`config.mk`:
```
export PLATFORM = asap7
export DESIGN_NAME = res_station_flat
export DESIGN_NICKNAME = d
export VERILOG_FILES = /design/src/rtl/tomasulo_pkg.sv /design/src/rtl/res_station_if.sv /design/src/rtl/rs_entry.sv /design/src/rtl/res_station.sv /design/src/flat_wrapper.sv
export SDC_FILE = /design/constraint.sdc
export NUM_CORES = 1
export LEC_CHECK = 0
export BUFFER_PORTS_ARGS = -buffer_cell BUFx2_ASAP7_75t_R
export CORE_ASPECT_RATIO = 0.75
export CORE_MARGIN = 3
export CORE_UTILIZATION = 47
export CORNER = TC
export DETAILED_ROUTE_END_ITERATION = 10
export PLACE_DENSITY = 0.67
export SYNTH_ARGS = -nofsm -noshare
export SYNTH_HDL_FRONTEND = slang
export SYNTH_HIERARCHICAL = 1
export SYNTH_MINIMUM_KEEP_SIZE = 0
export SYNTH_SLANG_ARGS = --single-unit
```
`constraint.sdc`:
```
# times in ps, capacitances in fF
create_clock -name clk1 -period 370 [get_ports clk1]
set_clock_uncertainty 15 [all_clocks]
set_input_delay 18.5 -clock clk1 [delete_from_list [all_inputs] [get_ports clk1]]
set_output_delay 18.5 -clock clk1 [all_outputs]
set_load 3 [all_outputs]
```
`src/rtl/tomasulo_pkg.sv`:
```
// Shared Tomasulo widths, func codes and bundles.
// Used by the reservation station, exec and the ROB.
package tomasulo_pkg;

  localparam int DATA_W = 8;
  localparam int FUNC_W = 4;
  localparam int REG_W  = 4;
  localparam int ROB_W  = 3;

  typedef logic [DATA_W-1:0] data_t;
  typedef logic [FUNC_W-1:0] func_t;
  typedef logic [REG_W-1:0]  reg_t;
  typedef logic [ROB_W-1:0]  rob_t;

  typedef enum logic [FUNC_W-1:0] {
    F_ADD = 4'b0000,
    F_SUB = 4'b0001,
    F_MUL = 4'b0010,
    F_DIV = 4'b0011,
    F_LD  = 4'b0100,
    F_ST  = 4'b0101
  } func_e;

  typedef struct packed {
    func_t func;
    reg_t  rd;
    rob_t  rob;
    data_t vj;
    data_t vk;
    logic  rdy_j;
    logic  rdy_k;
    rob_t  qj;
    rob_t  qk;
  } issue_t;

  typedef struct packed {
    func_t func;
    reg_t  rd;
    rob_t  rob;
    data_t vj;
    data_t vk;
  } op_t;

  function automatic logic tag_hit(
    input logic v,
    input rob_t a,
    input rob_t b
  );
    return v && (a == b);
  endfunction

endpackage

```
`src/rtl/res_station_if.sv`:
```
// Issue, CDB and dispatch bundle of the station.
// master = issue/CDB/exec side, slave = station.
interface res_station_if;
  import tomasulo_pkg::*;

  logic  issue_valid;
  logic  issue_ready;
  func_t issue_func;
  reg_t  issue_rd;
  rob_t  issue_rob;
  data_t issue_vj;
  data_t issue_vk;
  logic  issue_rdy_j;
  logic  issue_rdy_k;
  rob_t  issue_qj;
  rob_t  issue_qk;

  logic  cdb_valid;
  rob_t  cdb_tag;
  data_t cdb_data;

  logic  exec_ready;
  logic  exec_b;
  func_t func;
  reg_t  rd;
  rob_t  rob_ind;
  data_t rs1_data;
  data_t rs2_data;

  modport master (
    output issue_valid, issue_func, issue_rd,
    output issue_rob, issue_vj, issue_vk,
    output issue_rdy_j, issue_rdy_k,
    output issue_qj, issue_qk,
    output cdb_valid, cdb_tag, cdb_data,
    output exec_ready,
    input  issue_ready, exec_b, func, rd,
    input  rob_ind, rs1_data, rs2_data
  );

  modport slave (
    input  issue_valid, issue_func, issue_rd,
    input  issue_rob, issue_vj, issue_vk,
    input  issue_rdy_j, issue_rdy_k,
    input  issue_qj, issue_qk,
    input  cdb_valid, cdb_tag, cdb_data,
    input  exec_ready,
    output issue_ready, exec_b, func, rd,
    output rob_ind, rs1_data, rs2_data
  );

endinterface

```
`src/rtl/rs_entry.sv`:
```
// One reservation-station slot: storage, issue
// write with CDB bypass, and operand wakeup.
module rs_entry
  import tomasulo_pkg::*;
(
  input  logic   clk,
  input  logic   rst,
  input  logic   we,
  input  issue_t issue,
  input  logic   cdb_valid,
  input  rob_t   cdb_tag,
  input  data_t  cdb_data,
  input  logic   deq,
  output logic   busy,
  output logic   ready,
  output op_t    op
);

  logic rdy_j;
  logic rdy_k;
  rob_t qj;
  rob_t qk;

  logic byp_j;
  logic byp_k;
  logic hit_j;
  logic hit_k;

  assign byp_j = !issue.rdy_j &&
    tag_hit(cdb_valid, cdb_tag, issue.qj);
  assign byp_k = !issue.rdy_k &&
    tag_hit(cdb_valid, cdb_tag, issue.qk);

  assign hit_j = busy && !rdy_j &&
    tag_hit(cdb_valid, cdb_tag, qj);
  assign hit_k = busy && !rdy_k &&
    tag_hit(cdb_valid, cdb_tag, qk);

  assign ready = busy && rdy_j && rdy_k;

  // Slot state: clear, issue write, or dispatch/wakeup.
  always_ff @(posedge clk) begin
    if (rst) begin
      busy  <= 1'b0;
      rdy_j <= 1'b0;
      rdy_k <= 1'b0;
      qj    <= '0;
      qk    <= '0;
      op    <= '0;
    end else if (we) begin
      busy    <= 1'b1;
      op.func <= issue.func;
      op.rd   <= issue.rd;
      op.rob  <= issue.rob;
      op.vj   <= byp_j ? cdb_data : issue.vj;
      op.vk   <= byp_k ? cdb_data : issue.vk;
      rdy_j   <= issue.rdy_j | byp_j;
      rdy_k   <= issue.rdy_k | byp_k;
      qj      <= issue.qj;
      qk      <= issue.qk;
    end else begin
      if (deq) begin
        busy <= 1'b0;
      end
      if (hit_j) begin
        op.vj <= cdb_data;
        rdy_j <= 1'b1;
      end
      if (hit_k) begin
        op.vk <= cdb_data;
        rdy_k <= 1'b1;
      end
    end
  end

endmodule

```
`src/rtl/res_station.sv`:
```
// Reservation station: DEPTH slots, free/ready
// priority encoders and dispatch output registers.
module res_station
  import tomasulo_pkg::*;
#(
  parameter int DEPTH = 4
) (
  input  logic clk1,
  input  logic rst,
  input  logic flush,
  res_station_if.slave bus
);

  localparam int IDX_W = $clog2(DEPTH);

  logic [DEPTH-1:0] busy;
  logic [DEPTH-1:0] rdy;
  logic [DEPTH-1:0] we;
  logic [DEPTH-1:0] deq;
  op_t              ent_op [DEPTH];

  logic             clr;
  logic             take;
  logic             disp;
  logic [IDX_W-1:0] free_idx;
  logic [IDX_W-1:0] sel_idx;
  issue_t           iss;
  op_t              out_q;
  logic             exec_q;

  assign clr  = rst | flush;
  assign take = bus.issue_valid && bus.issue_ready;
  assign disp = bus.exec_ready && (|rdy);

  assign bus.issue_ready = !(&busy);

  // Pack the issue fields for the slots.
  always_comb begin
    iss       = '0;
    iss.func  = bus.issue_func;
    iss.rd    = bus.issue_rd;
    iss.rob   = bus.issue_rob;
    iss.vj    = bus.issue_vj;
    iss.vk    = bus.issue_vk;
    iss.rdy_j = bus.issue_rdy_j;
    iss.rdy_k = bus.issue_rdy_k;
    iss.qj    = bus.issue_qj;
    iss.qk    = bus.issue_qk;
  end

  // Lowest free slot and lowest ready slot.
  always_comb begin
    free_idx = '0;
    sel_idx  = '0;
    for (int i = DEPTH - 1; i >= 0; i--) begin
      if (!busy[i]) free_idx = IDX_W'(i);
      if (rdy[i])   sel_idx  = IDX_W'(i);
    end
  end

  // One-hot issue write and dispatch dequeue.
  always_comb begin
    we  = '0;
    deq = '0;
    for (int i = 0; i < DEPTH; i++) begin
      we[i]  = take && (free_idx == IDX_W'(i));
      deq[i] = disp && (sel_idx == IDX_W'(i));
    end
  end

  for (genvar g = 0; g < DEPTH; g++) begin : g_ent
    rs_entry u_ent (
      .clk       (clk1),
      .rst       (clr),
      .we        (we[g]),
      .issue     (iss),
      .cdb_valid (bus.cdb_valid),
      .cdb_tag   (bus.cdb_tag),
      .cdb_data  (bus.cdb_data),
      .deq       (deq[g]),
      .busy      (busy[g]),
      .ready     (rdy[g]),
      .op        (ent_op[g])
    );
  end

  // Dispatch registers; data holds when idle.
  always_ff @(posedge clk1) begin
    if (clr) begin
      exec_q <= 1'b0;
      out_q  <= '0;
    end else if (disp) begin
      exec_q <= 1'b1;
      out_q  <= ent_op[sel_idx];
    end else begin
      exec_q <= 1'b0;
    end
  end

  assign bus.exec_b   = exec_q;
  assign bus.func     = out_q.func;
  assign bus.rd       = out_q.rd;
  assign bus.rob_ind  = out_q.rob;
  assign bus.rs1_data = out_q.vj;
  assign bus.rs2_data = out_q.vk;

endmodule

```
`src/flat_wrapper.sv`:
```
// flat-port wrapper written by rule: the top's interface ports become plain ports
module res_station_flat import tomasulo_pkg::*;
#(
  parameter int DEPTH = 4
)
  (clk1, rst, flush, bus_issue_valid, bus_issue_func, bus_issue_rd, bus_issue_rob, bus_issue_vj, bus_issue_vk, bus_issue_rdy_j, bus_issue_rdy_k, bus_issue_qj, bus_issue_qk, bus_cdb_valid, bus_cdb_tag, bus_cdb_data, bus_exec_ready, bus_issue_ready, bus_exec_b, bus_func, bus_rd, bus_rob_ind, bus_rs1_data, bus_rs2_data);
  res_station_if bus_i ();
  input  logic clk1;
  input  logic rst;
  input  logic flush;
  input wire logic [$bits(bus_i.issue_valid)-1:0] bus_issue_valid;
  input wire logic [$bits(bus_i.issue_func)-1:0] bus_issue_func;
  input wire logic [$bits(bus_i.issue_rd)-1:0] bus_issue_rd;
  input wire logic [$bits(bus_i.issue_rob)-1:0] bus_issue_rob;
  input wire logic [$bits(bus_i.issue_vj)-1:0] bus_issue_vj;
  input wire logic [$bits(bus_i.issue_vk)-1:0] bus_issue_vk;
  input wire logic [$bits(bus_i.issue_rdy_j)-1:0] bus_issue_rdy_j;
  input wire logic [$bits(bus_i.issue_rdy_k)-1:0] bus_issue_rdy_k;
  input wire logic [$bits(bus_i.issue_qj)-1:0] bus_issue_qj;
  input wire logic [$bits(bus_i.issue_qk)-1:0] bus_issue_qk;
  input wire logic [$bits(bus_i.cdb_valid)-1:0] bus_cdb_valid;
  input wire logic [$bits(bus_i.cdb_tag)-1:0] bus_cdb_tag;
  input wire logic [$bits(bus_i.cdb_data)-1:0] bus_cdb_data;
  input wire logic [$bits(bus_i.exec_ready)-1:0] bus_exec_ready;
  output wire logic [$bits(bus_i.issue_ready)-1:0] bus_issue_ready;
  output wire logic [$bits(bus_i.exec_b)-1:0] bus_exec_b;
  output wire logic [$bits(bus_i.func)-1:0] bus_func;
  output wire logic [$bits(bus_i.rd)-1:0] bus_rd;
  output wire logic [$bits(bus_i.rob_ind)-1:0] bus_rob_ind;
  output wire logic [$bits(bus_i.rs1_data)-1:0] bus_rs1_data;
  output wire logic [$bits(bus_i.rs2_data)-1:0] bus_rs2_data;
  assign bus_i.issue_valid = bus_issue_valid;
  assign bus_i.issue_func = bus_issue_func;
  assign bus_i.issue_rd = bus_issue_rd;
  assign bus_i.issue_rob = bus_issue_rob;
  assign bus_i.issue_vj = bus_issue_vj;
  assign bus_i.issue_vk = bus_issue_vk;
  assign bus_i.issue_rdy_j = bus_issue_rdy_j;
  assign bus_i.issue_rdy_k = bus_issue_rdy_k;
  assign bus_i.issue_qj = bus_issue_qj;
  assign bus_i.issue_qk = bus_issue_qk;
  assign bus_i.cdb_valid = bus_cdb_valid;
  assign bus_i.cdb_tag = bus_cdb_tag;
  assign bus_i.cdb_data = bus_cdb_data;
  assign bus_i.exec_ready = bus_exec_ready;
  assign bus_issue_ready = bus_i.issue_ready;
  assign bus_exec_b = bus_i.exec_b;
  assign bus_func = bus_i.func;
  assign bus_rd = bus_i.rd;
  assign bus_rob_ind = bus_i.rob_ind;
  assign bus_rs1_data = bus_i.rs1_data;
  assign bus_rs2_data = bus_i.rs2_data;
  res_station #(.DEPTH(DEPTH)) u_core (.clk1(clk1), .rst(rst), .flush(flush), .bus(bus_i));
endmodule
```
`asap7_excerpts/config.mk`:
```
# From asap7/config.mk (excerpt)
# The design's config.mk overrides what is set with ?=.
export DONT_USE_CELLS          = *x1p*_ASAP7* *xp*_ASAP7*
export DONT_USE_CELLS          += SDF* ICG*
export PLACE_DENSITY ?= 0.60
export MIN_ROUTING_LAYER       ?= M2
export MIN_CLK_ROUTING_LAYER   ?= M4
export MAX_ROUTING_LAYER       ?= M7
```
`asap7_excerpts/tech.lef`:
```
# From asap7/lef/asap7_tech_1x_201209.lef (excerpt)
LAYER M1
  TYPE ROUTING ;
  DIRECTION VERTICAL ;
  PITCH 0.036 ;
  WIDTH 0.018 ;
END M1
LAYER M2
  TYPE ROUTING ;
  DIRECTION HORIZONTAL ;
  WIDTH 0.018 ;
  PITCH 0.045 0.036 ;
END M2
LAYER M3
  TYPE ROUTING ;
  DIRECTION VERTICAL ;
  PITCH 0.036 ;
  WIDTH 0.018 ;
END M3
LAYER M4
  TYPE ROUTING ;
  DIRECTION HORIZONTAL ;
  PITCH 0.048 ;
  WIDTH 0.024 ;
END M4
LAYER M5
  TYPE ROUTING ;
  DIRECTION VERTICAL ;
  PITCH 0.048 ;
  WIDTH 0.024 ;
END M5
LAYER M6
  TYPE ROUTING ;
  DIRECTION HORIZONTAL ;
  PITCH 0.064 ;
  WIDTH 0.032 ;
END M6
LAYER M7
  TYPE ROUTING ;
  DIRECTION VERTICAL ;
  PITCH 0.064 ;
  WIDTH 0.032 ;
  TYPE ROUTING ;
  DIRECTION VERTICAL ;
END M7
# From asap7/lef/asap7sc7p5t_28_R_1x_220121a.lef (excerpt)
SITE asap7sc7p5t
  CLASS CORE ;
  SIZE 0.054 BY 0.270 ;
END asap7sc7p5t
```
`asap7_excerpts/setRC.tcl`:
```
# From asap7/setRC.tcl (excerpt)
# kohm/um and fF/um, for estimates until the routed wires are extracted.
set_layer_rc -layer M2 -resistance 4.62311E-02 -capacitance 1.84542E-01
set_layer_rc -layer M3 -resistance 3.63251E-02 -capacitance 1.53955E-01
set_layer_rc -layer M4 -resistance 2.03083E-02 -capacitance 1.89434E-01
set_layer_rc -layer M5 -resistance 1.93005E-02 -capacitance 1.71593E-01
set_layer_rc -layer M6 -resistance 1.18619E-02 -capacitance 1.76146E-01
set_layer_rc -layer M7 -resistance 1.25311E-02 -capacitance 1.47030E-01
set_wire_rc -signal -resistance 3.23151E-02 -capacitance 1.73323E-01
set_wire_rc -clock -resistance 5.13971E-02 -capacitance 1.44549E-01
```
`asap7_excerpts/cells.lib`:
```
/* An excerpt, not the whole library; the values are those that the flow read. It holds, for a
   selection of cell families, the type with the most instances after synthesis (run 1). Some cells
   of the worst setup path after synthesis (run 1) are included. Some of that path's arcs have their
   delay table, with only the index points near the path's slews and loads. Further tables are
   examples, with their first few index points only. All files have the units and conditions of the
   first. Everything else is left out. */
/* asap7/lib/NLDM/asap7sc7p5t_AO_RVT_TT_nldm_211120.lib.gz */
library (asap7sc7p5t_AO_RVT_TT_nldm_211120) {
  delay_model : table_lookup;
  capacitive_load_unit (1,ff);
  leakage_power_unit : "1pW";
  time_unit : "1ps";
  voltage_unit : "1V";
  input_threshold_pct_fall : 50;
  input_threshold_pct_rise : 50;
  nom_temperature : 25;
  nom_voltage : 0.7;
  output_threshold_pct_fall : 50;
  output_threshold_pct_rise : 50;
  slew_lower_threshold_pct_fall : 10;
  slew_lower_threshold_pct_rise : 10;
  slew_upper_threshold_pct_fall : 90;
  slew_upper_threshold_pct_rise : 90;
  operating_conditions (PVT_0P7V_25C) {
    process : 1;
    temperature : 25;
    voltage : 0.7;
  }
  cell (AO221x1_ASAP7_75t_R) {
    area : 0.1458;
    leakage_power () {
      value : 116.07;
    }
    pin (Y) {
      direction : output;
      function : "(A1 * A2) + (B1 * B2) + (C)";
    }
    pin (A1) {
      direction : input;
      capacitance : 0.47191;
    }
    pin (A2) {
      direction : input;
      capacitance : 0.437606;
    }
    pin (B1) {
      direction : input;
      capacitance : 0.517836;
    }
    pin (B2) {
      direction : input;
      capacitance : 0.484954;
    }
    pin (C) {
      direction : input;
      capacitance : 0.481658;
    }
  }
}
/* asap7/lib/NLDM/asap7sc7p5t_INVBUF_RVT_TT_nldm_220122.lib.gz */
library (asap7sc7p5t_INVBUF_RVT_TT_nldm_211120) {
  lu_table_template (delay_template_7x7_x1) {
    variable_1 : input_net_transition;
    variable_2 : total_output_net_capacitance;
  }
  cell (BUFx2_ASAP7_75t_R) {
    area : 0.0729;
    pin (Y) {
      direction : output;
      function : "A";
      timing () {
        related_pin : "A";
        timing_sense : positive_unate;
        timing_type : combinational;
        cell_fall (delay_template_7x7_x1) {
          index_1 ("10, 20, 40, 80");
          index_2 ("5.76, 11.52");
          values ( \
            "28.4881, 38.1668", \
            "32.0155, 41.7962", \
            "38.7057, 48.4234", \
            "48.1008, 57.9234" \
          );
        }
      }
    }
    pin (A) {
      direction : input;
      capacitance : 0.534279;
    }
  }
  cell (INVx1_ASAP7_75t_R) {
    area : 0.04374;
    leakage_power () {
      value : 51.1588;
    }
    pin (Y) {
      direction : output;
      function : "!A";
      timing () {
        related_pin : "A";
        timing_sense : negative_unate;
        timing_type : combinational;
        cell_rise (delay_template_7x7_x1) {
          index_1 ("20, 40");
          index_2 ("1.44, 2.88, 5.76");
          values ( \
            "15.2686, 21.1646, 32.4575", \
            "20.6986, 28.2361, 39.9619" \
          );
        }
      }
    }
    pin (A) {
      direction : input;
      capacitance : 0.619928;
    }
  }
}
/* asap7/lib/NLDM/asap7sc7p5t_OA_RVT_TT_nldm_211120.lib.gz */
library (asap7sc7p5t_OA_RVT_TT_nldm_211120) {
  power_lut_template (power_template_7x7_x1) {
    variable_1 : input_transition_time;
    variable_2 : total_output_net_capacitance;
  }
  cell (OA211x2_ASAP7_75t_R) {
    area : 0.11664;
    leakage_power () {
      value : 158.446;
    }
    pin (Y) {
      direction : output;
      function : "(A1 * B * C) + (A2 * B * C)";
      internal_power () {
        related_pin : "C";
        when : "(!A1 * A2 * B)";
        rise_power (power_template_7x7_x1) {
          index_1 ("5, 10, 20");
          index_2 ("1.44, 2.88, 5.76");
          values ( \
            "0.182451, 0.188444, 0.196101", \
            "0.18054, 0.186668, 0.194851", \
            "0.179179, 0.184837, 0.192528" \
          );
        }
      }
    }
    pin (A1) {
      direction : input;
      capacitance : 0.488092;
    }
    pin (A2) {
      direction : input;
      capacitance : 0.516908;
    }
    pin (B) {
      direction : input;
      capacitance : 0.393812;
    }
    pin (C) {
      direction : input;
      capacitance : 0.404454;
    }
  }
}
/* asap7/lib/NLDM/asap7sc7p5t_SEQ_RVT_TT_nldm_220123.lib */
library (asap7sc7p5t_SEQ_RVT_TT_nldm_220123) {
  power_lut_template (passive_power_template_7x1) {
    variable_1 : input_transition_time;
  }
  cell (DFFHQNx1_ASAP7_75t_R) {
    area : 0.2916;
    leakage_power () {
      value : 229.737;
    }
    pin (QN) {
      direction : output;
      function : "IQN";
    }
    pin (CLK) {
      direction : input;
      capacitance : 0.474736;
      internal_power () {
        when : "(!D * !QN)";
        fall_power (passive_power_template_7x1) {
          index_1 ("5, 10, 20");
          values ( \
            "0.573837, 0.570405, 0.564506" \
          );
        }
      }
    }
    pin (D) {
      direction : input;
      capacitance : 0.558822;
    }
    ff (IQN,IQNN) {
      clocked_on : "CLK";
      next_state : "!D";
    }
  }
}
/* asap7/lib/NLDM/asap7sc7p5t_SIMPLE_RVT_TT_nldm_211120.lib.gz */
library (asap7sc7p5t_SIMPLE_RVT_TT_nldm_211120) {
  lu_table_template (delay_template_7x7_x1) {
    variable_1 : input_net_transition;
    variable_2 : total_output_net_capacitance;
  }
  cell (AND5x1_ASAP7_75t_R) {
    area : 0.11664;
    pin (Y) {
      direction : output;
      function : "(A * B * C * D * E)";
      timing () {
        related_pin : "D";
        timing_sense : positive_unate;
        timing_type : combinational;
        cell_rise (delay_template_7x7_x1) {
          index_1 ("20, 40");
          index_2 ("5.76, 11.52, 23.04");
          values ( \
            "63.0427, 86.5839, 132.24", \
            "66.12, 89.6583, 135.326" \
          );
        }
      }
    }
    pin (A) {
      direction : input;
      capacitance : 0.515454;
    }
    pin (B) {
      direction : input;
      capacitance : 0.467662;
    }
    pin (C) {
      direction : input;
      capacitance : 0.466734;
    }
    pin (D) {
      direction : input;
      capacitance : 0.468173;
    }
    pin (E) {
      direction : input;
      capacitance : 0.505024;
    }
  }
  cell (NAND2x1_ASAP7_75t_R) {
    area : 0.08748;
    leakage_power () {
      value : 91.2355;
    }
    pin (Y) {
      direction : output;
      function : "(!A) + (!B)";
      timing () {
        related_pin : "A";
        timing_sense : negative_unate;
        timing_type : combinational;
        cell_rise (delay_template_7x7_x1) {
          index_1 ("20, 40");
          index_2 ("0.72, 1.44");
          values ( \
            "15.7507, 18.7545", \
            "21.3315, 25.3203" \
          );
        }
      }
    }
    pin (A) {
      direction : input;
      capacitance : 0.990183;
    }
    pin (B) {
      direction : input;
      capacitance : 0.990331;
    }
  }
}
```
### Word-level counts from Yosys, hierarchy flattened

Cells that the tools add are included.

* bits in registers: 172
* word-level logic and storage cells: 190

* mux-type cells: 50
* magnitude comparators: 1
* reductions and logical operators: 73
* bitwise gates (word level): 4
* equal/unequal tests: 16

Operators with widths (count)
* 8-bit 2-to-1 mux: 10
* 16-bit 2-to-1 mux: 4
* 27-bit binary-select mux with 2-bit select: 1
* 27-bit 2-to-1 mux: 2
* 1-bit logical AND: 46
* 3-bit == test: 10
* 1-bit 2-to-1 mux: 25
* 2-bit nonzero test: 12
* 2-bit 2-to-1 mux: 8
* 1-bit logical NOT: 11
* 2-bit == test (second input constant): 4
* 2-bit by 1-bit == test with 1-bit output (second input constant): 2
* 2-bit logical NOT: 2
* 4-bit AND reduction: 1
* 4-bit OR reduction: 1
* 3-bit greater-or-equal comparator (second input constant): 1
* 2-bit NOT with 3-bit output: 1
* 1-bit bitwise OR: 3

### Depth between registers and ports, before layout

Gate-level depths: netlist (run 1).

* depth in word-level cells: 10
* depth in mapped cells: 8
* mapped depth without buffers: 7

### Cells and area by module

Netlist (run 1), hierarchy kept.

By module, submodules not included
* rs_entry: area each 26.346 um^2, times used 4, seq. area each 10.498 um^2, cells an instance 197
* res_station: area each 29.685 um^2, times used 1, seq. area each 8.165 um^2, cells an instance 264

### Worst setup path before layout (run 1)

Ideal clock, no wire load.

* path type: register to register
* from: register u_core.g_ent[0].u_ent.busy
* to: register u_core.g_ent[3].u_ent.qj[0]
* stages on the path, launching flop included: 8
* period minus slack after synthesis: 333.3 ps
* setup slack: 36.7 ps
* path buffers: 2
* arrival time: 298.1 ps
* cell sequence: DFFHQNx1 > INVx1 > AND5x1 > INVx1 > BUFx2 > BUFx2 > NAND2x1 > OA211x2

* longest elaborated chain between the ends: 4
* elaborated cells between the ends (all ways): 6
* classes of those cells: eq/ne (1); mux (1); reduce/logical (4)

Ends and longest elaborated chain
* from (decl): line rs_entry.sv:14 `output logic busy,`
* from (signal assigned): line rs_entry.sv:44 `busy <= 1'b0;`
* from (signal assigned): line rs_entry.sv:51 `busy <= 1'b1;`
* from (signal assigned): line rs_entry.sv:63 `busy <= 1'b0;`
* 4-bit AND reduction: line res_station.sv:35 `assign bus.issue_ready = !(&busy);`
* 1-bit logical NOT: line res_station.sv:35
* 1-bit logical AND: line res_station.sv:32 `assign take = bus.issue_valid && bus.issue_ready;`
* 1-bit logical AND *: line res_station.sv:66 `we[i] = take && (free_idx == IDX_W'(i));`
* net u_core.we[3]: line res_station.sv:18 `logic [DEPTH-1:0] we;`
* to (signal assigned): line rs_entry.sv:59 `qj <= issue.qj;`
* to (decl): line rs_entry.sv:21 `rob_t qj;`

Mark *: on every way through the listed nets, which the timed path passes. The rest lies on a longest branch.
A chain may end at the register's enable or synchronous reset.

### Worst setup path after layout (run 1)

* from: register u_core.g_ent[0].u_ent.busy
* to: register u_core/g_ent[3].u_ent/op[11] (netlist bit)

* longest elaborated chain between the ends: 5
* elaborated cells between the ends (all ways): 8
* classes of those cells: eq/ne (1); mux (2); reduce/logical (5)

Ends and longest elaborated chain
* 4-bit AND reduction: line res_station.sv:35
* 1-bit logical NOT: line res_station.sv:35
* 1-bit logical AND: line res_station.sv:32
* 1-bit logical AND *: line res_station.sv:66
* net u_core.we[3]: line res_station.sv:18
* 16-bit 2-to-1 mux / 2-bit nonzero test (equally long branches)
* to (decl): line rs_entry.sv:16 `output op_t op`

Marked as above.

### Use of the excerpt's cells after synthesis (run 1)

Cells by type
* DFFHQNx1: count 172, total area 50.155 um^2
* INVx1: count 168, total area 7.348 um^2
* NAND2x1: count 133, total area 11.635 um^2
* OA211x2: count 132, total area 15.396 um^2
* AO221x1: count 64, total area 9.331 um^2
* BUFx2: count 46, total area 3.353 um^2
* AND5x1: count 9, total area 1.050 um^2
* types not in the excerpt (17): count 328, total area 36.800 um^2
* total: count 1052, total area 135.069 um^2

### Cell delays on the worst setup path before layout (run 1)

Ideal clock, no wire load.

* path type: register to register
* clock arrival at the launching flip-flop: 0.0 ps

Arcs
* DFFHQNx1: arc CLK -> QN, edge in and out rise -> fall, slew at the input 0.0 ps, load capacitance 2.17 fF, cell delay 53.1 ps, arrival at the output 53.1 ps
* INVx1: arc A -> Y, edge in and out fall -> rise, slew at the input 30.1 ps, load capacitance 3.79 fF, cell delay 28.3 ps, arrival at the output 81.5 ps
* AND5x1: arc D -> Y, edge in and out rise -> rise, slew at the input 38.8 ps, load capacitance 3.44 fF, cell delay 56.4 ps, arrival at the output 137.9 ps
* INVx1: arc A -> Y, edge in and out rise -> fall, slew at the input 39.7 ps, load capacitance 5.15 fF, cell delay 32.7 ps, arrival at the output 170.6 ps
* BUFx2: arc A -> Y, edge in and out fall -> fall, slew at the input 41.0 ps, load capacitance 6.83 fF, cell delay 40.7 ps, arrival at the output 211.4 ps
* BUFx2: arc A -> Y, edge in and out fall -> fall, slew at the input 27.7 ps, load capacitance 9.54 fF, cell delay 41.0 ps, arrival at the output 252.4 ps
* NAND2x1: arc A -> Y, edge in and out fall -> rise, slew at the input 36.2 ps, load capacitance 0.40 fF, cell delay 18.6 ps, arrival at the output 271.0 ps
* OA211x2: arc C -> Y, edge in and out rise -> rise, slew at the input 17.7 ps, load capacitance 0.56 fF, cell delay 27.2 ps, arrival at the output 298.1 ps

* arrival time: 298.1 ps
* required time: 334.9 ps
* setup slack: 36.7 ps

==> impl_results.rst, run 1 <==
.. list-table::
   :header-rows: 1

   * - Metric
     - Value
   * - Worst path max stage delay
     - ~61 ps
   * - Clock latency on the worst-skew pair
     - between 80 and 90 ps
   * - Critical-path top delay cell
     - AND5x1_ASAP7_75t_R
   * - Number of maximum-capacitance violations
     - 0
   * - Total overflow reported by the global router
     - 0
   * - DRT antenna net count
     - 0
   * - Fin. Hold Viols
     - 0
   * - Library cell with the largest summed area after synthesis
     - DFFHQNx1_ASAP7_75t_R
   * - Slew headroom
     - about half
   * - TritonCTS clock tree
     - done
   * - Number of DRC markers in iteration 0
     - between 400 and 500
   * - Path type of the worst setup path
     - flip-flop to flip-flop
   * - DRT Pass-1 Iters
     - 5
   * - Vias in the first global route
     - a little over 9000
   * - DRC Markers
     - 0
   * - Area overhead of the layout relative to synthesis
     - 16.2%
   * - Worst setup SP type
     - flip-flop
   * - Highest Clock Rate
     - 2870 MHz
   * - # placed instances
     - 1202
   * - Hold Path Depth
     - 5
   * - Post-Syn Area
     - about 140 sq um
   * - Top flip-flop cell by instance count after synthesis
     - DFFHQNx1_ASAP7_75t_R
   * - Worst hold path type
     - primary input to flip-flop
   * - Clock buffer depth
     - 2
   * - Number of clock sinks seen by CTS
     - approximately 170
   * - Starting Density
     - 48.3%
   * - Crit. Startpoint
     - u_core/g_ent[0].u_ent/busy
   * - Reg-to-reg endpoint
     - u_core/g_ent[3].u_ent/op[11]
   * - Number of failing setup endpoints in the final timing report
     - 0
   * - Die Ht
     - approximately 21 um
   * - RePlAce Congestion
     - approximately 0.6
   * - Most used cell along the critical path
     - INVx1_ASAP7_75t_R
   * - Portion of the clock cycle consumed by the worst path in the final layout
     - roughly 94%
   * - Largest net degree at the start of global routing
     - 35
   * - Run status
     - finished clean
   * - Post-synthesis sequential element count
     - around 170
   * - Standard-cell row count
     - 53
   * - Tot GR Track Use
     - roughly 8.2%
   * - Buffer cell driving the clock tree root
     - BUFx4_ASAP7_75t_R
   * - Most numerous cell in the Yosys netlist
     - DFFHQNx1_ASAP7_75t_R
   * - Count of buffers from port buffering
     - 80
   * - Startpoint of the most critical hold path
     - bus_issue_rob[1]
   * - Clock transition at the registers of the reported paths
     - 19 ps
   * - Total number of vias
     - between 10000 and 15000
   * - Count of final max-slew check failures
     - 0
   * - R2R cell count
     - 8
   * - Total Negative Setup Slacks
     - 0 ps
   * - VDD IR max
     - about 3.0 mV
   * - # nets final
     - 1300
   * - Gate count after technology mapping
     - roughly 1100
   * - Top cells by instance count after synthesis
     - DFFHQNx1_ASAP7_75t_R (172), INVx1_ASAP7_75t_R (168), NAND2x1_ASAP7_75t_R (133)
   * - Worst reg2reg setup slack
     - 21 ps
   * - Post-synthesis area per instance
     - between 0.1 and 0.15 sq um
   * - Total Die Area
     - approximately 530 sq um
   * - Top cell type's share of synthesized area
     - 37.1%
   * - Placeable core area
     - approximately 280 sq um
   * - Setup repair after global routing missed its margin
     - false
   * - Maximum fanout count along the critical path
     - 8
   * - Type of destination of the critical path
     - flip-flop
   * - Buffers inserted during post-CTS setup optimization
     - 0
   * - Number of antenna cells inserted
     - 0
   * - Family with the most delay on the worst path
     - buffers and inverters
   * - Endpoint of the worst hold path
     - u_core/g_ent[1].u_ent/op[17]
   * - Fraction of registers with async set or reset after synthesis
     - 0%
   * - Proportion of synthesized chip area in sequential cells
     - a little under two fifths
   * - Number of fill cells in the layout
     - around 1500
   * - Final cell utilization of the core
     - between 50% and 60%
   * - Critical path, cell by cell
     - INVx1 -> AND5x1 -> INVx1 -> BUFx3 -> AND2x2 -> AO221x1 -> BUFx2 -> OA211x2
   * - Tightest hold margin
     - 2.64 ps
   * - Warning count from the yosys run
     - 37
   * - Cell types occupying the most area after synthesis
     - DFFHQNx1_ASAP7_75t_R (37%), OA211x2_ASAP7_75t_R (11%), NAND2x1_ASAP7_75t_R (8.6%)
   * - Final non-filler cell total
     - approximately 1400
   * - Number of buffers created by CTS
     - 17
   * - Tmin final
     - 349 ps
   * - Req. time, crit path
     - between 400 and 500 ps
   * - Data arrival time of the critical path
     - 413 ps
   * - Routed length per placed instance
     - 2.70 um
   * - DP Wirelength
     - ~2500 um
   * - Synthesized net count
     - 1104
   * - Reg-to-reg startpoint
     - u_core/g_ent[0].u_ent/busy
   * - Transition at the pin with the smallest max-transition slack
     - 162 ps
   * - # H-tree levels
     - 4
   * - Sum of buffers and inverters on the critical path
     - 4
   * - Count of pins on the block boundary
     - just over 80
   * - Count of unique library cells instantiated by Yosys
     - 24
   * - Die boundary width
     - about 26 um
   * - Vias per cell
     - between 7 and 8
   * - Pleak
     - 146 nW
   * - Wire length after detailed routing
     - roughly 3700 um
   * - First-pass GRT wire length
     - 5440 um
   * - Areal power density over the cells
     - 7970 nW/um^2
   * - Share of cells above drive strength 1
     - ~44%
## worst min-delay path, delay by kind of cell
family / cells / cell delay, ps
AOI/OAI and AO/OA: 1 / 31
buffers and inverters: 4 / 70
## per-stage QoR
step	setup slack (ps)	power [W]	area (sq um)
2_1_floorplan	36.7	0.000678	135
3_3_place_gp	42.7	0.000715	141
3_5_place_dp	39.4	0.000715	141
4_1_cts	26.5	0.00125	157
5_1_grt	9.40	0.00127	157
6_report	21.1	0.00125	157
## logic make-up after synthesis
kind of cell / Yosys count / synth area share, %
AOI/OAI and AO/OA: 307 / 28.4
buffers and inverters: 225 / 9.11
and+or+nand+nor: 300 / 19.7
DFF: 172 / 37.1
xor gates and xnor gates: 48 / 5.70
## sequential cells by signal, indices dropped and copies added, names as in the netlist
| name | count |
|---|---|
| u_core/g_ent.u_ent/op | 108 |
| u_core/g_ent.u_ent/qj | 12 |
| u_core/g_ent.u_ent/qk | 12 |
| u_core/bus.rs1_data | 8 |
| u_core/bus.rs2_data | 8 |
| u_core/bus.func | 4 |
| u_core/bus.rd | 4 |
| u_core/g_ent.u_ent/busy | 4 |
| u_core/g_ent.u_ent/rdy_j | 4 |
| u_core/g_ent.u_ent/rdy_k | 4 |
| u_core/bus.rob_ind | 3 |
| u_core/bus.exec_b | 1 |
## layer usage
layer	vias to the layer above	routed length (um)	track usage, %
M5	2	120	1.97
M3	891	1450	13.1
M2	5811	1490	20.8
M7	-	0	0
M6	0	0	0
M4	87	631	4.69
M1	4073	-	-
## layout by cell type, fill, tap and decap left out
master                    instances
AND2x2_ASAP7_75t_R               50
AND3x1_ASAP7_75t_R               11
AND4x1_ASAP7_75t_R                3
AND5x1_ASAP7_75t_R                9
AO21x1_ASAP7_75t_R               27
AO221x1_ASAP7_75t_R              64
AO32x1_ASAP7_75t_R               27
AOI21x1_ASAP7_75t_R              16
AOI221x1_ASAP7_75t_R              8
BUFx10_ASAP7_75t_R               19
BUFx2_ASAP7_75t_R               213
BUFx24_ASAP7_75t_R                2
BUFx3_ASAP7_75t_R                16
BUFx4_ASAP7_75t_R                 1
BUFx4f_ASAP7_75t_R                3
BUFx6f_ASAP7_75t_R                5
CKINVDCx5p33_ASAP7_75t_R          1
DFFHQNx1_ASAP7_75t_R            172
INVx1_ASAP7_75t_R               168
INVx3_ASAP7_75t_R                 1
INVx5_ASAP7_75t_R                 4
INVx6_ASAP7_75t_R                 1
NAND2x1_ASAP7_75t_R             133
NOR2x1_ASAP7_75t_R               32
NOR2x2_ASAP7_75t_R                1
OA211x2_ASAP7_75t_R             132
OA21x2_ASAP7_75t_R                5
OA22x2_ASAP7_75t_R               27
OAI21x1_ASAP7_75t_R               1
OR2x2_ASAP7_75t_R                30
OR3x1_ASAP7_75t_R                31
XNOR2x2_ASAP7_75t_R              24
XOR2x2_ASAP7_75t_R               24
## timing repair
item,4_1_cts,5_1_grt
resized for setup,0,0
setup endpoints to repair,0,0
hold buffers,130,3
hold endpoints to repair,153,7
## power by group
part	switching [W]	leakage [nW]	internal, W
registers	0.00000597	37.8	0.000560
clock network	0.000225	8.68	0.000303
logic	0.0000756	99.5	0.0000806
## how the worst max path moves through the flow
stage,end,slack [ps],cells after the start
after detailed placement,u_core/g_ent[3].u_ent/op[2],39,6
after floorplan,u_core/g_ent[3].u_ent/qj[0],37,7
final,u_core/g_ent[3].u_ent/op[11],21,8
after global placement,u_core/g_ent[3].u_ent/op[2],43,6
after CTS,u_core/g_ent[3].u_ent/op[21],26,7
after global routing,u_core/g_ent[3].u_ent/op[21],9,7
## cell type report
cell class | instances | area [sq um] | share of cell area [%]
clock buffers | 25 | 5.21 | 3.32
clock inverters | 7 | 0.919 | 0.585
inverters | 168 | 7.35 | 4.68
multi-input cells | 655 | 72.6 | 46.3
flip-flops and latches | 172 | 50.2 | 31.9
well taps | 106 | 3.09 | 1.97
repair buffers | 234 | 17.7 | 11.2
(Power assumes the default switching activity.)
==> run 2: changes to the inputs <==
Settings changed: REMOVE_ABC_BUFFERS set to 1.
Clock period 370 ps to 350 ps, I/O delays scaled along.
==> run 2 against run 1 <==
  * Via count fell by 1.1%
  * Die area did not move
  * Design area rose by 1.3%
  * Clock power rose by 13%
  * Wire length fell by 3.8%
==> impl_results.rst, run 2 (synthesized netlist as in run 1, its figures left out) <==
.. list-table::
   :header-rows: 1

   * - Metric
     - Value
   * - Run status
     - finished clean (unchanged)
   * - Clock transition at the registers of the reported paths
     - 18 ps (was 19 ps)
   * - Number of failing setup endpoints in the final timing report
     - 0 (unchanged)
   * - Share of cells above drive strength 1
     - 45.0% (was 44.3%)
   * - Standard-cell row count
     - 53 (unchanged)
   * - Area overhead of the layout relative to synthesis
     - 17.8% (was 16.2%)
   * - Largest regs
     - u_core/g_ent.u_ent/op (108), u_core/g_ent.u_ent/qj (12), u_core/g_ent.u_ent/qk (12) (unchanged)
   * - Setup repair after global routing missed its margin
     - false (unchanged)
   * - Number of antenna cells inserted
     - 0 (unchanged)
   * - Most common cell after layout, fill and taps aside
     - BUFx2_ASAP7_75t_R (unchanged)
   * - Path type of the worst setup path
     - flip-flop to flip-flop (unchanged)
   * - Smallest setup slack after layout
     - 14.5 ps (was 21.1 ps)
   * - Top reg by flops
     - u_core/g_ent.u_ent/op (unchanged)
   * - Layer carrying the most global-route usage
     - M2 (unchanged)
   * - Placeable core area
     - 280 sq um (unchanged)
   * - DP Wirelength
     - 2360 um (was 2470 um)
   * - Starting Density
     - 48.3% (unchanged)
   * - Maximum fanout count along the critical path
     - 11 (was 8)
   * - Count of buffers from port buffering
     - 80 (unchanged)
   * - Largest net degree at the start of global routing
     - 35 (unchanged)
   * - Worst path max stage delay
     - 60 ps (was 61 ps)
   * - GRT M3 Usage
     - 13.9% (was 13.1%)
   * - Die Ht
     - 20.7 um (unchanged)
   * - Data arrival time of the critical path
     - 392 ps (was 413 ps)
   * - RePlAce Congestion
     - 0.581 (was 0.602)
   * - Portion of the clock cycle consumed by the worst path in the final layout
     - 95.8% (was 94.3%)
   * - Buffers inserted during post-CTS setup optimization
     - 0 (unchanged)
   * - Number of DRC markers in iteration 0
     - 382 (was 437)
   * - Number of maximum-capacitance violations
     - 0 (unchanged)
   * - Die boundary width
     - 25.6 um (unchanged)
   * - Highest Clock Rate
     - 2980 MHz (was 2870 MHz)
   * - Routed length per placed instance
     - 2.58 um (was 2.70 um)
   * - Wire length after detailed routing
     - 3550 um (was 3690 um)
   * - Critical-path top delay cell
     - DFFHQNx1_ASAP7_75t_R (was AND5x1_ASAP7_75t_R)
   * - Number of fill cells in the layout
     - 1465 (was 1496)
   * - TritonCTS clock tree
     - done (unchanged)
   * - Total overflow reported by the global router
     - 0 (unchanged)
   * - Total Die Area
     - 529 sq um (unchanged)
   * - Critical path, cell by cell
     - INVx1 -> AND5x1 -> INVx1 -> AOI21x1 -> AO221x1 -> OA211x2 (was INVx1 -> AND5x1 -> INVx1 -> BUFx3 -> AND2x2 -> AO221x1 -> BUFx2 -> OA211x2)
   * - Worst hold path type
     - primary input to flip-flop (unchanged)
   * - Type of destination of the critical path
     - flip-flop (unchanged)
   * - DRC Markers
     - 0 (unchanged)
   * - Flip-flop count of the largest register after layout
     - 108 (unchanged)
   * - Most frequent cells in the layout
     - BUFx2_ASAP7_75t_R (221), DFFHQNx1_ASAP7_75t_R (172), INVx1_ASAP7_75t_R (167) (was BUFx2_ASAP7_75t_R (213), DFFHQNx1_ASAP7_75t_R (172), INVx1_ASAP7_75t_R (168))
   * - Pleak
     - 149 nW (was 146 nW)
   * - Count of pins on the block boundary
     - 81 (unchanged)
   * - # nets final
     - 1312 (was 1300)
   * - Overall Power
     - 0.00136 W (was 0.00125 W)
   * - Req. time, crit path
     - 407 ps (was 434 ps)
   * - Worst setup SP type
     - flip-flop (unchanged)
   * - Buffer cell driving the clock tree root
     - BUFx4_ASAP7_75t_R (unchanged)
   * - Areal power density over the cells
     - 8530 nW/um^2 (was 7970 nW/um^2)
   * - Tot GR Track Use
     - 7.88% (was 8.21%)
   * - Global-route track usage on M4
     - 2.74% (was 4.69%)
   * - # H-tree levels
     - 4 (unchanged)
   * - Transition at the pin with the smallest max-transition slack
     - 169 ps (was 162 ps)
   * - Number of clock sinks seen by CTS
     - 172 (unchanged)
   * - Vias per cell
     - 7.80 (was 7.95)
   * - M2 Track Usage GR
     - 20.0% (was 20.8%)
   * - Tmin final
     - 335 ps (was 349 ps)
   * - Fin. Hold Viols
     - 0 (unchanged)
   * - First-pass GRT wire length
     - 5280 um (was 5440 um)
   * - Setup slack after placement
     - 13.7 ps (was 39.4 ps)
   * - Clock buffer depth
     - 2 (unchanged)
   * - Slew headroom
     - 47.2% (was 49.5%)
   * - DRT Pass-1 Iters
     - 5 (unchanged)
   * - Total number of vias
     - 10700 (was 10900)
   * - DRT antenna net count
     - 0 (unchanged)
   * - VDD IR max
     - 4.21 mV (was 2.98 mV)
   * - Count of final max-slew check failures
     - 0 (unchanged)
   * - Number of buffers created by CTS
     - 17 (unchanged)
   * - Clock latency on the worst-skew pair
     - 87 ps (was 88 ps)
   * - Vias in the first global route
     - 9326 (was 9296)
   * - Most used cell along the critical path
     - INVx1_ASAP7_75t_R (unchanged)
-- run 2: cell types whose count changed in the layout (fill, tap and decap cells not counted), sizes merged --
cell	change
BUF	+10
CKINVDC	+3
INV	-2
-- run 2: per-stage QoR --
step	TNS (ps)	hold WS [ps]	instance area (sq um)	cells	utilization, %
3_3_place_gp	0	42.7	142	1206	50.6
5_1_grt	0	0.0333	159	1378	56.9
2_1_floorplan	-5705	17.3	130	995	-
6_report	0	2.45	159	1378	56.9
4_1_cts	0	0.0455	159	1371	56.7
3_5_place_dp	0	42.8	142	1206	50.6
-- run 2: final timing paths --
| check | start | end | slack [ps] | cells past startpoint |
|---|---|---|---|---|
| worst max-delay path | u_core/g_ent[0].u_ent/busy | u_core/g_ent[3].u_ent/op[11] | 15 | 6 |
| worst min-delay path | bus_issue_rdy_j | u_core/g_ent[0].u_ent/rdy_j | 2 | 6 |
| worst max register to register | u_core/g_ent[0].u_ent/busy | u_core/g_ent[3].u_ent/op[11] | 15 | 6 |
| worst min register to register | u_core/g_ent[3].u_ent/rdy_k | u_core/g_ent[3].u_ent/rdy_k | 54 | 1 |
-- run 2: power breakdown --
| group | internal, W | total, W | switching [W] |
|---|---|---|---|
| clock | 0.000346 | 0.000595 | 0.000249 |
| combinational | 0.0000851 | 0.000163 | 0.0000779 |
| sequential | 0.000592 | 0.000598 | 0.00000599 |
| total | 0.00102 | 0.00136 | 0.000333 |
-- run 2: final cells by class --
| class | count | area, sq um | area share (%) |
|---|---|---|---|
| Sequential cell | 172 | 50.2 | 31.5 |
| Multi-Input combinational cell | 655 | 72.6 | 45.7 |
| Clock buffer | 23 | 5.44 | 3.42 |
| Clock inverter | 8 | 1.69 | 1.06 |
| Tap cell | 106 | 3.09 | 1.94 |
| Inverter | 168 | 7.36 | 4.63 |
| Timing Repair Buffer | 246 | 18.7 | 11.8 |
-- run 2: timing repair --
action,in CTS,in global routing
hold endpoints to repair,146,15
gates resized for setup,0,1
endpoints found under the setup margin,0,3
hold buffers,134,7
-- run 2: worst max-delay path: cells and delay by family, from the launching register on --
kind	cells	cell delay, ps
AO/OA/AOI/OAI	3	121
buffers and inverters	2	72
AND/OR/NAND/NOR	1	50
flip-flops	1	60
-- run 2: per-layer routing --
layer  wire (um)  vias up
M1             -     4096
M2          1480     5805
M3          1530      756
M4           433       89
M5           106        0
M6             0        0
M7             0        -
==> run 3: changes to the inputs <==
Settings changed: RECOVER_POWER set to 25.
==> run 3 against run 2 <==
  * Combinational power hardly changed
  * Clock power hardly changed
  * Critical path depth stayed put
  * Via count is 0.67% higher
  * Highest routed layer unchanged
==> impl_results.rst, run 3 (synthesized netlist as in run 1, its figures left out) <==
.. list-table::
   :header-rows: 1

   * - Metric
     - Value
   * - Maximum fanout count along the critical path
     - 11 (unchanged)
   * - Placeable core area
     - 280 sq um (unchanged)
   * - Routed length per placed instance
     - 2.58 um (about the same)
   * - Area overhead of the layout relative to synthesis
     - 17.7% (was 17.8%)
   * - Path type of the worst setup path
     - flip-flop to flip-flop (unchanged)
   * - Top reg by flops
     - u_core/g_ent.u_ent/op (unchanged)
   * - DRC Markers
     - 0 (unchanged)
   * - Standard-cell row count
     - 53 (unchanged)
   * - Fin. Hold Viols
     - 0 (unchanged)
   * - Number of antenna cells inserted
     - 0 (unchanged)
   * - Number of buffers created by CTS
     - 17 (unchanged)
   * - Share of cells above drive strength 1
     - 45.0% (unchanged)
   * - Clock power share
     - 43.9% (about the same)
   * - Run status
     - finished clean (unchanged)
   * - Number of maximum-capacitance violations
     - 0 (unchanged)
   * - Number of failing setup endpoints in the final timing report
     - 0 (unchanged)
   * - Die boundary width
     - 25.6 um (unchanged)
   * - Reg power frac
     - 44.1% (about the same)
   * - Areal power density over the cells
     - 8530 nW/um^2 (about the same)
   * - DRT Pass-1 Iters
     - 5 (unchanged)
   * - Most frequent cells in the layout
     - BUFx2_ASAP7_75t_R (225), DFFHQNx1_ASAP7_75t_R (172), INVx1_ASAP7_75t_R (167) (was BUFx2_ASAP7_75t_R (221), DFFHQNx1_ASAP7_75t_R (172), INVx1_ASAP7_75t_R (167))
   * - Switching share of total power
     - 24.5% (was 24.6%)
   * - Clock latency on the worst-skew pair
     - 87 ps (about the same)
   * - Share of power burned in combinational logic
     - 12.0% (about the same)
   * - Total Die Area
     - 529 sq um (unchanged)
   * - Count of buffers from port buffering
     - 80 (unchanged)
   * - Transition at the pin with the smallest max-transition slack
     - 171 ps (was 169 ps)
   * - Pleak
     - 149 nW (about the same)
   * - Final cell utilization of the core
     - 56.8% (was 56.9%)
   * - Most common cell after layout, fill and taps aside
     - BUFx2_ASAP7_75t_R (unchanged)
   * - Overall Power
     - 0.00136 W (about the same)
   * - Wire length after detailed routing
     - 3560 um (was 3550 um)
   * - Clock buffer depth
     - 2 (unchanged)
   * - Worst setup SP type
     - flip-flop (unchanged)
   * - RePlAce Congestion
     - 0.581 (unchanged)
   * - Largest net degree at the start of global routing
     - 35 (unchanged)
   * - Largest regs
     - u_core/g_ent.u_ent/op (108), u_core/g_ent.u_ent/qj (12), u_core/g_ent.u_ent/qk (12) (unchanged)
   * - # H-tree levels
     - 4 (unchanged)
   * - DRT antenna net count
     - 0 (unchanged)
   * - Count of pins on the block boundary
     - 81 (unchanged)
   * - Req. time, crit path
     - 407 ps (about the same)
   * - Total number of vias
     - 10800 (was 10700)
   * - Data arrival time of the critical path
     - 394 ps (was 392 ps)
   * - TritonCTS clock tree
     - done (unchanged)
   * - Type of destination of the critical path
     - flip-flop (unchanged)
   * - Number of DRC markers in iteration 0
     - 369 (was 382)
   * - Slew headroom
     - 46.6% (was 47.2%)
   * - Number of clock sinks seen by CTS
     - 172 (unchanged)
   * - # nets final
     - 1312 (unchanged)
   * - Clock transition at the registers of the reported paths
     - 18 ps (about the same)
   * - Total overflow reported by the global router
     - 0 (unchanged)
   * - VDD IR max
     - 4.20 mV (was 4.21 mV)
   * - Count of final max-slew check failures
     - 0 (unchanged)
   * - Setup repair after global routing missed its margin
     - false (unchanged)
   * - Highest Clock Rate
     - 2970 MHz (was 2980 MHz)
   * - Buffers inserted during post-CTS setup optimization
     - 0 (unchanged)
   * - Tmin final
     - 337 ps (was 335 ps)
   * - Flip-flop count of the largest register after layout
     - 108 (unchanged)
   * - Starting Density
     - 48.3% (unchanged)
   * - Internal Power
     - 0.00102 W (about the same)
   * - Worst hold path type
     - primary input to flip-flop (unchanged)
   * - Tot GR Track Use
     - 7.88% (unchanged)
   * - Switching power total
     - 0.000333 W (about the same)
   * - Vias per cell
     - 7.85 (was 7.80)
   * - Vias in the first global route
     - 9326 (unchanged)
   * - Buffer cell driving the clock tree root
     - BUFx4_ASAP7_75t_R (unchanged)
   * - First-pass GRT wire length
     - 5280 um (unchanged)
   * - DP Wirelength
     - 2360 um (unchanged)
   * - Portion of the clock cycle consumed by the worst path in the final layout
     - 96.2% (was 95.8%)
   * - Die Ht
     - 20.7 um (unchanged)
run 3: per-stage QoR:
stage                     instances  worst slack, ps  TNS [ps]  hold slack [ps]  instance area, sq um
after floorplan                 995            -77.5     -5705             17.3                   130
after global placement         1206             17.2         0             42.7                   142
after detailed placement       1206             13.7         0             42.8                   142
after CTS                      1371             11.5         0           0.0455                   159
after global routing           1378            0.328         0           0.0333                   159
final                          1378             13.2         0             3.03                   159
run 3: cell type report:
cell class	count	area, sq um
Inverter	168	7.36
Sequential cell	172	50.2
Multi-Input combinational cell	655	72.6
Fill cell	1467	121
Clock inverter	8	1.69
Clock buffer	23	5.44
Timing Repair Buffer	246	18.6
Tap cell	106	3.09
run 3: routing by layer:
layer	global-route usage (%)	routed length (um)
M7	0	0
M6	0	0
M5	1.78	105
M4	2.74	428
M3	13.9	1540
M2	20.0	1490
run 3: power groups by stage:
stage	combinational (W)	sequential (W)	clock, W
finish	0.000163	0.000598	0.000595
global route	0.000170	0.000597	0.000616
CTS	0.000160	0.000598	0.000597
detailed placement	0.000136	0.000619	0
global placement	0.000136	0.000619	0
floorplan	0.0000932	0.000618	0
run 3: final timing paths:
path	start	to	slack, ps	depth (start not counted)
setup / recovery	u_core/g_ent[0].u_ent/busy	u_core/g_ent[3].u_ent/op[11]	13	6
setup reg to reg	u_core/g_ent[0].u_ent/busy	u_core/g_ent[3].u_ent/op[11]	13	6
hold / removal	bus_issue_rdy_j	u_core/g_ent[0].u_ent/rdy_j	3	6
hold reg to reg	u_core/g_ent[0].u_ent/rdy_k	u_core/g_ent[0].u_ent/rdy_k	54	1
run 3: worst max-delay path, stage by stage, from the launching register on:
cell and delay (ps):
DFFHQNx1_ASAP7_75t_R 60, INVx1_ASAP7_75t_R 33, AND5x1_ASAP7_75t_R 50, INVx1_ASAP7_75t_R 40
AOI21x1_ASAP7_75t_R 55, AO221x1_ASAP7_75t_R 40, OA211x2_ASAP7_75t_R 26
run 3: timing repair:
| item | CTS | global route |
|---|---|---|
| hold buffers | 134 | 7 |
| endpoints found under the hold margin | 146 | 15 |
| gates resized for setup | 0 | 1 |
| endpoints found under the setup margin | 0 | 3 |
